--- config.mk ---
export PLATFORM = ihp-sg13g2
export DESIGN_NAME = spi_master_gen2
export DESIGN_NICKNAME = d
export VERILOG_FILES = /design/src/rtl/spi_pkg.sv /design/src/rtl/spi_clk_gen.sv /design/src/rtl/spi_master_gen2.sv
export SDC_FILE = /design/constraint.sdc
export NUM_CORES = 1
export LEC_CHECK = 0
export CELL_PAD_IN_SITES_DETAIL_PLACEMENT = 0
export CELL_PAD_IN_SITES_GLOBAL_PLACEMENT = 1
export CORE_UTILIZATION = 50
export DETAILED_ROUTE_END_ITERATION = 10
export DONT_BUFFER_PORTS = 1
export PLACE_DENSITY = 0.88
export SLEW_MARGIN = 10
export SYNTH_ARGS = -nofsm -noshare
export SYNTH_HDL_FRONTEND = slang
export SYNTH_SLANG_ARGS = --single-unit
--- constraint.sdc ---
create_clock -name clk -period 1.8 [get_ports clk]
set_clock_uncertainty 0.2 [all_clocks]
set_input_delay 0 -clock clk [delete_from_list [all_inputs] [get_ports clk]]
set_output_delay 0 -clock clk [all_outputs]
set_load 0.01 [all_outputs]
--- src/rtl/spi_pkg.sv ---
// Shared FSM state, latched transfer mode and default sizing for the gen2 SPI master.
package spi_pkg;

  typedef enum logic [1:0] {
    IDLE  = 2'd0,
    SETUP = 2'd1,
    XFER  = 2'd2,
    HOLD  = 2'd3
  } state_e;

  typedef struct packed {
    logic cpol;
    logic cpha;
    logic lsb_first;
  } mode_t;

  localparam int DEF_DATA_W   = 8;
  localparam int DEF_N_SLAVES = 3;
  localparam int DEF_DIV_W    = 8;

  // cpha=0 samples MISO on leading SCLK edges, cpha=1 on trailing ones.
  function automatic logic is_sample_edge(input mode_t m, input logic lead, input logic trail);
    return m.cpha ? trail : lead;
  endfunction

endpackage

--- src/rtl/spi_clk_gen.sv ---
// Half-period counter and SCLK toggle; lead/trail strobes fire in the cycle whose edge moves SCLK.
// tick marks the last cycle of each H-cycle period; SCLK tracks idle_lvl while not running.
module spi_clk_gen
  import spi_pkg::*;
#(
  parameter int DIV_W = DEF_DIV_W
) (
  input  logic             clk,
  input  logic             rst,
  input  logic             run,
  input  logic             edge_ok,
  input  logic             idle_lvl,
  input  logic             cpol,
  input  logic [DIV_W-1:0] div,
  output logic             tick,
  output logic             lead_edge,
  output logic             trail_edge,
  output logic             sclk
);

  logic [DIV_W-1:0] cnt_q, cnt_d;
  logic             sclk_q, sclk_d;
  logic             toggle;

  assign tick       = run && (cnt_q == div);
  assign toggle     = tick && edge_ok;
  // A toggle away from the idle level is a leading edge.
  assign lead_edge  = toggle && (sclk_q == cpol);
  assign trail_edge = toggle && (sclk_q != cpol);
  assign sclk       = sclk_q;

  always_comb begin
    cnt_d  = (!run || tick) ? '0 : cnt_q + DIV_W'(1);
    sclk_d = sclk_q;
    if (!run) begin
      sclk_d = idle_lvl;
    end else if (toggle) begin
      sclk_d = ~sclk_q;
    end
  end

  always_ff @(posedge clk or posedge rst) begin
    if (rst) begin
      cnt_q  <= '0;
      sclk_q <= 1'b0;
    end else begin
      cnt_q  <= cnt_d;
      sclk_q <= sclk_d;
    end
  end

endmodule

--- src/rtl/spi_master_gen2.sv ---
// SPI master: one DATA_W word per transfer, any CPOL/CPHA, MSB/LSB first, programmable SCLK divider.
// done pulses 1+H*(2*DATA_W+2) edges after start; start is ignored while busy (no queueing).
module spi_master_gen2
  import spi_pkg::*;
#(
  parameter int DATA_W   = DEF_DATA_W,
  parameter int N_SLAVES = DEF_N_SLAVES,
  parameter int SEL_W    = (N_SLAVES > 1) ? $clog2(N_SLAVES) : 1,
  parameter int DIV_W    = DEF_DIV_W
) (
  input  logic                clk,
  input  logic                reset,
  input  logic                start,
  input  logic [SEL_W-1:0]    slaveSelect,
  input  logic                cpol,
  input  logic                cpha,
  input  logic                lsbFirst,
  input  logic [DIV_W-1:0]    clkDiv,
  input  logic [DATA_W-1:0]   masterDataToSend,
  output logic [DATA_W-1:0]   masterDataReceived,
  output logic                busy,
  output logic                done,
  output logic                SCLK,
  output logic [N_SLAVES-1:0] CS,
  output logic                MOSI,
  input  logic                MISO
);

  localparam int CNT_W = $clog2(2 * DATA_W + 1);
  localparam logic [CNT_W-1:0] LAST_EDGE = CNT_W'(2 * DATA_W);
  localparam logic [CNT_W-1:0] PEN_EDGE  = CNT_W'(2 * DATA_W - 1);

  state_e              state_q, state_d;
  mode_t               mode_q, mode_d;
  logic [DIV_W-1:0]    div_q, div_d;
  logic [DATA_W-1:0]   tx_q, tx_d;
  logic [DATA_W-1:0]   rx_q, rx_d;
  logic [DATA_W-1:0]   rdata_q, rdata_d;
  logic [CNT_W-1:0]    edge_q, edge_d;
  logic [N_SLAVES-1:0] cs_q, cs_d;
  logic                mosi_q, mosi_d;
  logic                done_q, done_d;

  logic run, edge_ok, tick, lead_edge, trail_edge, sample, shift_out;

  function automatic logic first_bit(input logic [DATA_W-1:0] w, input logic lsb);
    return lsb ? w[0] : w[DATA_W-1];
  endfunction

  function automatic logic [DATA_W-1:0] shift_word(input logic [DATA_W-1:0] w, input logic lsb);
    return lsb ? (w >> 1) : (w << 1);
  endfunction

  // MISO enters opposite the shift direction so RX bit order matches TX.
  function automatic logic [DATA_W-1:0] rx_push(input logic [DATA_W-1:0] w, input logic b,
                                                input logic lsb);
    return lsb ? {b, w[DATA_W-1:1]} : {w[DATA_W-2:0], b};
  endfunction

  assign run     = (state_q != IDLE);
  assign edge_ok = (state_q == SETUP) || ((state_q == XFER) && (edge_q != LAST_EDGE));

  spi_clk_gen #(
    .DIV_W(DIV_W)
  ) u_clk_gen (
    .clk       (clk),
    .rst       (reset),
    .run       (run),
    .edge_ok   (edge_ok),
    .idle_lvl  (cpol),
    .cpol      (mode_q.cpol),
    .div       (div_q),
    .tick      (tick),
    .lead_edge (lead_edge),
    .trail_edge(trail_edge),
    .sclk      (SCLK)
  );

  assign sample    = is_sample_edge(mode_q, lead_edge, trail_edge);
  // cpha=0 presents bit 0 during SETUP, so the final trailing edge has nothing left to shift.
  assign shift_out = mode_q.cpha ? lead_edge : (trail_edge && (edge_q != PEN_EDGE));

  always_comb begin
    state_d = state_q;
    mode_d  = mode_q;
    div_d   = div_q;
    tx_d    = tx_q;
    rx_d    = rx_q;
    rdata_d = rdata_q;
    edge_d  = edge_q;
    cs_d    = cs_q;
    mosi_d  = mosi_q;
    done_d  = 1'b0;

    unique case (state_q)
      IDLE: begin
        if (start && (int'(slaveSelect) < N_SLAVES)) begin
          state_d = SETUP;
          mode_d  = '{cpol: cpol, cpha: cpha, lsb_first: lsbFirst};
          div_d   = clkDiv;
          edge_d  = '0;
          rx_d    = '0;
          for (int i = 0; i < N_SLAVES; i++) begin
            cs_d[i] = (slaveSelect != SEL_W'(i));
          end
          if (cpha) begin
            tx_d   = masterDataToSend;
            mosi_d = 1'b0;
          end else begin
            tx_d   = shift_word(masterDataToSend, lsbFirst);
            mosi_d = first_bit(masterDataToSend, lsbFirst);
          end
        end
      end
      SETUP: begin
        if (tick) state_d = XFER;
      end
      XFER: begin
        if (tick && (edge_q == LAST_EDGE)) state_d = HOLD;
      end
      HOLD: begin
        if (tick) begin
          state_d = IDLE;
          cs_d    = '1;
          mosi_d  = 1'b0;
          rdata_d = rx_q;
          done_d  = 1'b1;
        end
      end
      default: state_d = IDLE;
    endcase

    if (lead_edge || trail_edge) edge_d = edge_q + CNT_W'(1);
    if (sample) rx_d = rx_push(rx_q, MISO, mode_q.lsb_first);
    if (shift_out) begin
      mosi_d = first_bit(tx_q, mode_q.lsb_first);
      tx_d   = shift_word(tx_q, mode_q.lsb_first);
    end
  end

  always_ff @(posedge clk or posedge reset) begin
    if (reset) begin
      state_q <= IDLE;
      mode_q  <= '0;
      div_q   <= '0;
      tx_q    <= '0;
      rx_q    <= '0;
      rdata_q <= '0;
      edge_q  <= '0;
      cs_q    <= '1;
      mosi_q  <= 1'b0;
      done_q  <= 1'b0;
    end else begin
      state_q <= state_d;
      mode_q  <= mode_d;
      div_q   <= div_d;
      tx_q    <= tx_d;
      rx_q    <= rx_d;
      rdata_q <= rdata_d;
      edge_q  <= edge_d;
      cs_q    <= cs_d;
      mosi_q  <= mosi_d;
      done_q  <= done_d;
    end
  end

  assign busy               = run;
  assign done               = done_q;
  assign CS                 = cs_q;
  assign MOSI               = mosi_q;
  assign masterDataReceived = rdata_q;

endmodule

--- ihp-sg13g2_excerpts/config.mk ---
# Some lines of ihp-sg13g2/config.mk
# A value set with ?= is a default, which the design's own settings replace.
export DONT_USE_CELLS += \
sg13g2_lgcp_1 \
sg13g2_sighold \
sg13g2_slgcp_1 \
sg13g2_dfrbp_2
export IO_PLACER_V ?= Metal2
export IO_PLACER_H ?= Metal3
export CORE_MARGIN ?= 17.5
export PLACE_DENSITY ?= 0.65
export MIN_ROUTING_LAYER    ?= Metal2
export MAX_ROUTING_LAYER    ?= Metal5
--- ihp-sg13g2_excerpts/tech.lef ---
# Some lines of ihp-sg13g2/lef/sg13g2_tech.lef
LAYER Metal2
  TYPE ROUTING ;
  DIRECTION VERTICAL ;
  PITCH 0.48 ;
  WIDTH 0.20 ;
END Metal2
LAYER Metal3
  TYPE ROUTING ;
  DIRECTION HORIZONTAL ;
  PITCH 0.42 ;
  WIDTH 0.20 ;
END Metal3
LAYER Metal4
  TYPE ROUTING ;
  DIRECTION VERTICAL ;
  PITCH 0.48 ;
  WIDTH 0.20 ;
END Metal4
LAYER Metal5
  TYPE ROUTING ;
  DIRECTION HORIZONTAL ;
  PITCH 0.42 ;
  WIDTH 0.20 ;
END Metal5
# Some lines of ihp-sg13g2/lef/sg13g2_stdcell.lef
SITE CoreSite
  CLASS CORE ;
  SIZE 0.48 BY 3.78 ;
END CoreSite
--- ihp-sg13g2_excerpts/setRC.tcl ---
# Some lines of ihp-sg13g2/setRC.tcl
# kohm/um and pF/um, for estimates until the routed wires are extracted.
set_layer_rc -layer Metal2 -resistance 2.53519E-03 -capacitance 1.69121E-04
set_layer_rc -layer Metal3 -resistance 1.54329E-03 -capacitance 1.82832E-04
set_layer_rc -layer Metal4 -resistance 6.31424E-04 -capacitance 1.66454E-04
set_layer_rc -layer Metal5 -resistance 6.84051E-04 -capacitance 8.57431E-05
set_wire_rc -signal -resistance 2.07259E-03 -capacitance 1.73072E-04
set_wire_rc -clock -resistance 2.48603E-03 -capacitance 1.44812E-04
--- ihp-sg13g2_excerpts/cells.lib ---
/* Excerpt of the cell library that the flow read, with its values unchanged. Cells: for some kinds
   of gate, the type with the most total area after synthesis. It also covers part of the worst
   setup path after layout. Delay tables are given for some arcs of that path, cut to the rows and
   columns near its slews and loads. Of an arc's conditions, only those that set its delay on the
   path are kept. The other tables are samples, cut to their first index points. Other cells,
   attributes and tables are omitted. */
/* ihp-sg13g2/lib/sg13g2_stdcell_typ_1p20V_25C.lib */
library (sg13g2_stdcell_typ_1p20V_25C) {
  delay_model : table_lookup;
  capacitive_load_unit (1,pf);
  leakage_power_unit : "1pW";
  time_unit : "1ns";
  voltage_unit : "1V";
  nom_temperature : 25;
  nom_voltage : 1.2;
  operating_conditions (sg13g2_stdcell_typ_1p20V_25C) {
    process : 1;
    temperature : 25;
    voltage : 1.2;
  }
  power_lut_template (POWER_7x7ds1) {
    variable_1 : input_transition_time;
    variable_2 : total_output_net_capacitance;
  }
  lu_table_template (TIMING_DELAY_7x7ds1) {
    variable_1 : input_net_transition;
    variable_2 : total_output_net_capacitance;
  }
  power_lut_template (passive_POWER_7x1ds1) {
    variable_1 : input_transition_time;
  }
  cell (sg13g2_buf_1) {
    area : 7.2576;
    pin (X) {
      direction : "output";
      function : "A";
      timing () {
        related_pin : "A";
        timing_sense : positive_unate;
        timing_type : combinational;
        cell_fall (TIMING_DELAY_7x7ds1) {
          index_1 ("0.0186, 0.0966, 0.174");
          index_2 ("0.001, 0.0234, 0.039");
          values ( \
            "0.0526983, 0.107891, 0.142774", \
            "0.0854813, 0.142136, 0.177085", \
            "0.105421, 0.163464, 0.198522" \
          );
        }
      }
    }
    pin (A) {
      direction : "input";
      capacitance : 0.00226339;
    }
  }
  cell (sg13g2_dfrbpq_1) {
    area : 48.9888;
    cell_leakage_power : 510.516;
    pin (Q) {
      direction : "output";
      function : "IQ";
      timing () {
        related_pin : "CLK";
        timing_sense : non_unate;
        timing_type : rising_edge;
        cell_rise (TIMING_DELAY_7x7ds1) {
          index_1 ("0.0186, 0.0966");
          index_2 ("0.001, 0.0234, 0.039");
          values ( \
            "0.156312, 0.221556, 0.264872", \
            "0.193883, 0.259702, 0.303134" \
          );
        }
      }
    }
    pin (CLK) {
      direction : "input";
      capacitance : 0.00276968;
      internal_power () {
        rise_power (passive_POWER_7x1ds1) {
          index_1 ("0.0186, 0.0966, 0.174");
          values ( \
            "0.0110468, 0.0106605, 0.0106869" \
          );
        }
      }
    }
    pin (D) {
      direction : "input";
      capacitance : 0.00141962;
    }
    pin (RESET_B) {
      direction : "input";
      capacitance : 0.00508666;
    }
    ff (IQ,IQN) {
      clear : "RESET_B'";
      clocked_on : "CLK";
      next_state : "D";
    }
  }
  cell (sg13g2_mux2_1) {
    area : 18.144;
    cell_leakage_power : 246.339;
    pin (X) {
      direction : "output";
      function : "(!S*A0)+(S*A1)";
      internal_power () {
        related_pin : "S";
        rise_power (POWER_7x7ds1) {
          index_1 ("0.0186, 0.0966");
          index_2 ("0.001, 0.0234, 0.039");
          values ( \
            "0.00907677, 0.00945737, 0.00948487", \
            "0.00898543, 0.00934673, 0.00940513" \
          );
        }
      }
    }
    pin (A0) {
      direction : "input";
      capacitance : 0.00278055;
    }
    pin (A1) {
      direction : "input";
      capacitance : 0.00288461;
    }
    pin (S) {
      direction : "input";
      capacitance : 0.00505031;
    }
  }
  cell (sg13g2_nand3_1) {
    area : 9.072;
    pin (Y) {
      direction : "output";
      function : "!(A*B*C)";
      timing () {
        related_pin : "A";
        timing_sense : negative_unate;
        timing_type : combinational;
        cell_fall (TIMING_DELAY_7x7ds1) {
          index_1 ("0.0186, 0.0966, 0.174");
          index_2 ("0.001, 0.0234");
          values ( \
            "0.0439296, 0.180243", \
            "0.0694206, 0.217081", \
            "0.0856332, 0.252329" \
          );
        }
      }
    }
    pin (A) {
      direction : "input";
      capacitance : 0.00287977;
    }
    pin (B) {
      direction : "input";
      capacitance : 0.00300949;
    }
    pin (C) {
      direction : "input";
      capacitance : 0.00297917;
    }
  }
  cell (sg13g2_nor2_2) {
    area : 10.8864;
    pin (Y) {
      direction : "output";
      function : "!(A+B)";
      timing () {
        related_pin : "B";
        timing_sense : negative_unate;
        timing_type : combinational;
        cell_rise (TIMING_DELAY_7x7ds1) {
          index_1 ("0.174, 0.3294");
          index_2 ("0.001, 0.0234");
          values ( \
            "0.062146, 0.161613", \
            "0.0767924, 0.204997" \
          );
        }
      }
    }
    pin (A) {
      direction : "input";
      capacitance : 0.00580332;
    }
    pin (B) {
      direction : "input";
      capacitance : 0.00560432;
    }
  }
  cell (sg13g2_o21ai_1) {
    area : 9.072;
    cell_leakage_power : 126.64;
    pin (Y) {
      direction : "output";
      function : "!((A1+A2)*B1)";
    }
    pin (A1) {
      direction : "input";
      capacitance : 0.00337155;
    }
    pin (A2) {
      direction : "input";
      capacitance : 0.0033406;
    }
    pin (B1) {
      direction : "input";
      capacitance : 0.00320963;
    }
  }
  cell (sg13g2_xnor2_1) {
    area : 14.5152;
    pin (Y) {
      direction : "output";
      function : "!(A^B)";
      timing () {
        related_pin : "A";
        timing_sense : positive_unate;
        timing_type : combinational;
        when : "B";
        cell_rise (TIMING_DELAY_7x7ds1) {
          index_1 ("0.0966, 0.174");
          index_2 ("0.001, 0.0234");
          values ( \
            "0.10391, 0.172873", \
            "0.125105, 0.195179" \
          );
        }
      }
    }
    pin (A) {
      direction : "input";
      capacitance : 0.00562179;
    }
    pin (B) {
      direction : "input";
      capacitance : 0.00508831;
    }
  }
}
# The excerpt's cells in the synthesized netlist
# synth_cells_by_type
cell	n	total_area_um2
dfrbpq_1	56	2743.4
mux2_1	37	671.3
o21ai_1	29	263.1
xnor2_1	14	203.2
buf_1	13	94.3
nand3_1	7	63.5
nor2_2	2	21.8
types not in the excerpt (18)	136	1228.2
all cells	294	5288.9

# Slew, load and delay along the final worst setup path
# Extracted parasitics: loads include the wires, and delays are computed at the effective capacitance, not at the whole load.
# layout_path_start
path_type	register -> register
launch_clock_arrival_ns	0.2330
# layout_path_arcs
cell	arc	edge_in_out	input_wire_delay_ns	input_slew_ns	load_pF	arc_delay_ns	out_arrival_ns
dfrbpq_1	CLK -> Q	rise -> rise	0.0000	0.0528	0.0276	0.2496	0.4826
xnor2_1	A -> Y	rise -> rise	0.0003	0.1175	0.0047	0.1211	0.6040
nand4_1	D -> Y	rise -> fall	0.0000	0.0757	0.0148	0.2126	0.8167
nor2_2	B -> Y	fall -> rise	0.0002	0.1942	0.0115	0.1125	0.9293
buf_8	A -> X	rise -> rise	0.0001	0.0910	0.0370	0.1049	1.0344
nand3_1	A -> Y	rise -> fall	0.0011	0.0338	0.0114	0.1131	1.1486
buf_1	A -> X	fall -> fall	0.0000	0.1320	0.0389	0.1865	1.3351
o21ai_1	A1 -> Y	fall -> rise	0.0003	0.1260	0.0043	0.1266	1.4620
a21o_1	B1 -> X	rise -> rise	0.0000	0.0859	0.0018	0.0847	1.5468
# layout_capture
arrival_ns	1.5468
t_required_ns	1.7169
setup_slack_ns	0.1701

==> flow_metrics.env <==
export IMPL_grt_max_degree=19
export IMPL_max_freq_ghz=0.614
export IMPL_yosys_cell_types_count=25
export IMPL_drv_slew=0
export IMPL_dp_hpwl_mm=6.00
export IMPL_rsz0062_at_grt="no"
export IMPL_start_util_pct=52.6
export IMPL_first_global_vias=2158
export IMPL_antenna_found_initial=0
export IMPL_cts_repair_resized=0
export IMPL_clkTransAtPathRegs_ns=0.05
export IMPL_route_detailed_drc=0
export IMPL_hold_violations=0
export IMPL_hp_start="cpol"
export IMPL_grt_ovfl_total=0
export IMPL_taps=0
export IMPL_status="complete, no violations"
export IMPL_startpoint="u_clk_gen.cnt_q[0]$_DFF_PP0_"
export IMPL_synth_fp_nets=319
export IMPL_cp_buffers_inverters=2
export IMPL_cts_tree="built"
export IMPL_globalplace_congestion=0.506
export IMPL_synth_comb_area_leader="simple AND/OR/NAND/NOR gates"
export IMPL_syn_inst=294
export IMPL_drt_initial_drc_count=129
export IMPL_synthXorXnorAreaFrac_pct=5.76
export IMPL_synth_cell_area_sq_um=5290
export IMPL_wirelength_mm=8.63
export IMPL_synth_area_leader_cell="dfrbpq_1"
export IMPL_ant_nets=0
export IMPL_wl_per_cell_microns=24.5
export IMPL_crit_fanout=8
export IMPL_gr_usage_all_layers_pct=6.30
export IMPL_synth_simple_area_share_pct=14.9
export IMPL_htree_num_levels=3
export IMPL_finalSetupViolations=0
export IMPL_seq_area_frac_synth_pct=51.9
export IMPL_vias=2178
export IMPL_first_pass_iters=4
export IMPL_cap_violations=0
export IMPL_r2r_start="u_clk_gen.cnt_q[0]$_DFF_PP0_"
export IMPL_cts_root_buffer="buf_4"
export IMPL_drv_fanout=0
export IMPL_path_class="flop to flop"
export IMPL_worstPathCellList="xnor2_1 -> nand4_1 -> nor2_2 -> buf_8 -> nand3_1 -> buf_1 -> o21ai_1 -> a21o_1"
export IMPL_synthTopCellsByArea="dfrbpq_1 52%, mux2_1 13%, o21ai_1 5.0%"
export IMPL_timing_final_crit_share_pct=90.5
export IMPL_required_ns=1.72
export IMPL_diodes=0
export IMPL_critPathTopFamily="simple AND/OR/NAND/NOR gates"
export IMPL_worst_pin_slew_ns=0.377
export IMPL_tns_ns=0
export IMPL_grt_pass1_wl_mm=13.8
export IMPL_power_density_nw_per_um2=629
export IMPL_die_h_microns=138
export IMPL_synth_compound_area_share_pct=11.3
export IMPL_cp_data_arrival_time_ns=1.55
export IMPL_cp_start_kind="flop"
export IMPL_vias_per_cell=6.19
export IMPL_p_total_mw=3.81
export IMPL_cts_buffer_depth=2
export IMPL_crit_path_max_incr_delay_ns=0.25
export IMPL_port_buffers=0
export IMPL_die_x_microns=138
export IMPL_syn_avg_cell_area_sq_um=18.0
export IMPL_rows=26
export IMPL_dieArea_sq_um=19000
export IMPL_clk_latency_ns=0.23
export IMPL_max_vdd_ir_drop_uv=4190
export IMPL_ios=40
export IMPL_synth_mux_area_share_pct=12.7
export IMPL_yosys_register_bits=56
export IMPL_fin_nets=379
export IMPL_cts_sinks=56
export IMPL_synth_top_area_share_pct=51.9
export IMPL_fin_crit_ns=1.63
export IMPL_cts_buffers_inserted=9
export IMPL_synthToLayoutAreaGrowth_pct=14.5
export IMPL_yosysWarnings=1
export IMPL_drive_gt1_share_pct=3.98
export IMPL_leakagePower_nw=285
export IMPL_crit_slowest_cell="dfrbpq_1"
export IMPL_min_path_type="primary input to flop"
export IMPL_core_sq_um=10000
export IMPL_slew_headroom_pct=85.0
export IMPL_crit_path_end_kind="flop"
## logic make-up (layout without fill, tap and decap cells)
group / Yosys count / after routing
AND/OR/NAND/NOR: 92 / 92
AO/OA/AOI/OAI: 61 / 61
flip-flops: 56 / 56
multiplexers: 37 / 37
buffers and inverters: 27 / 85
XOR/XNOR: 21 / 21
## worst paths after layout
path / to / slack (ns) / cells past startpoint
max: tx_q[6]$_DFFE_PP0P_ / 0.17 / 8
min: u_clk_gen.sclk$_DFFE_PP0P_ / 0.06 / 3
max reg2reg: tx_q[6]$_DFFE_PP0P_ / 0.17 / 8
min reg2reg: CS[0]$_DFFE_PP1P_ / 0.10 / 2
max in group asynchronous: rx_q[2]$_DFFE_PP0P_ / 0.66 / 4
min in group asynchronous: CS[0]$_DFFE_PP1P_ / 0.18 / 2
## per-stage QoR
step | cell area [sq um] | hold slack (ns) | util [%] | instances | setup slack, ns
after floorplan | 5290 | -0.119 | - | 294 | 0.276
after CTS | 5950 | 0.0452 | 59.2 | 340 | 0.108
after global placement | 5330 | -0.112 | 53.1 | 301 | 0.191
final | 6060 | 0.0624 | 60.3 | 352 | 0.170
after detailed placement | 5330 | -0.115 | 53.1 | 301 | 0.141
after global routing | 6060 | 0.0474 | 60.3 | 352 | 0.0163
## layout make-up
cell class	count	area [sq um]
Fill cell	515	3990
Sequential cell	56	2740
Multi-Input combinational cell	211	2360
Timing Repair Buffer	64	755
Clock buffer	9	131
Inverter	12	65.3
## placed cells by master (no fill, tap or decap), drive strengths merged
master | synthesis | layout
a21o | 11 | 11
a21oi | 18 | 18
a22oi | 3 | 3
and2 | 11 | 11
buf | 15 | 43
dfrbpq | 56 | 56
dlygate4sd3 | 0 | 30
inv | 12 | 12
mux2 | 37 | 37
nand2 | 29 | 29
nand2b | 6 | 6
nand3 | 7 | 7
nand3b | 3 | 3
nand4 | 4 | 4
nor2 | 14 | 14
nor2b | 13 | 13
nor3 | 3 | 3
nor4 | 1 | 1
o21ai | 29 | 29
or2 | 1 | 1
xnor2 | 14 | 14
xor2 | 7 | 7
## power by group
| group | internal (mW) | switching (mW) | total, mW |
|---|---|---|---|
| logic | 0.511 | 0.406 | 0.917 |
| registers | 2.23 | 0.232 | 2.46 |
| clock network | 0.185 | 0.247 | 0.432 |
## cells in the mapped netlist
master	number
dfrbpq_1	56
mux2_1	37
o21ai_1	29
nand2_1	28
a21oi_1	18
xnor2_1	14
buf_1	13
nor2b_1	13
inv_1	12
nor2_1	12
a21o_1	11
and2_1	11
nand3_1	7
xor2_1	7
nand2b_1	6
nand4_1	4
a22oi_1	3
nand3b_1	3
nor3_1	3
nor2_2	2
buf_2	1
buf_4	1
nand2_2	1
nor4_1	1
or2_1	1
## registers in the layout, indices dropped and copies added (netlist names)
signal / cells
tx_q: 8
done: 1
rx_q: 8
CS: 3
u_clk_gen.sclk: 1
mode_q: 3
u_clk_gen.cnt_q: 8
div_q: 8
masterDataReceived: 8
state_q: 2
MOSI: 1
edge_q: 5
## what timing repair did
action	CTS	global route
hold endpoints to repair	31	0
endpoints found under the setup margin	0	8
hold buffers	30	0
setup buffers	0	7
## worst register-to-register path: cells and delay by family, from the launching register on
kind	cells	stage delay (ns)
and+or+nand+nor	3	0.43
buffers and inverters	2	0.30
DFF	1	0.25
AOI/OAI and AO/OA	2	0.21
xor gates and xnor gates	1	0.12
## per-layer routing
metal	vias up	routed length (microns)	track usage [%]
Metal4	0	90	0
Metal1	1162	-	-
Metal2	989	4570	16.0
Metal5	-	0	0
Metal3	27	3970	9.94
Power figures use the tool's default switching activity.
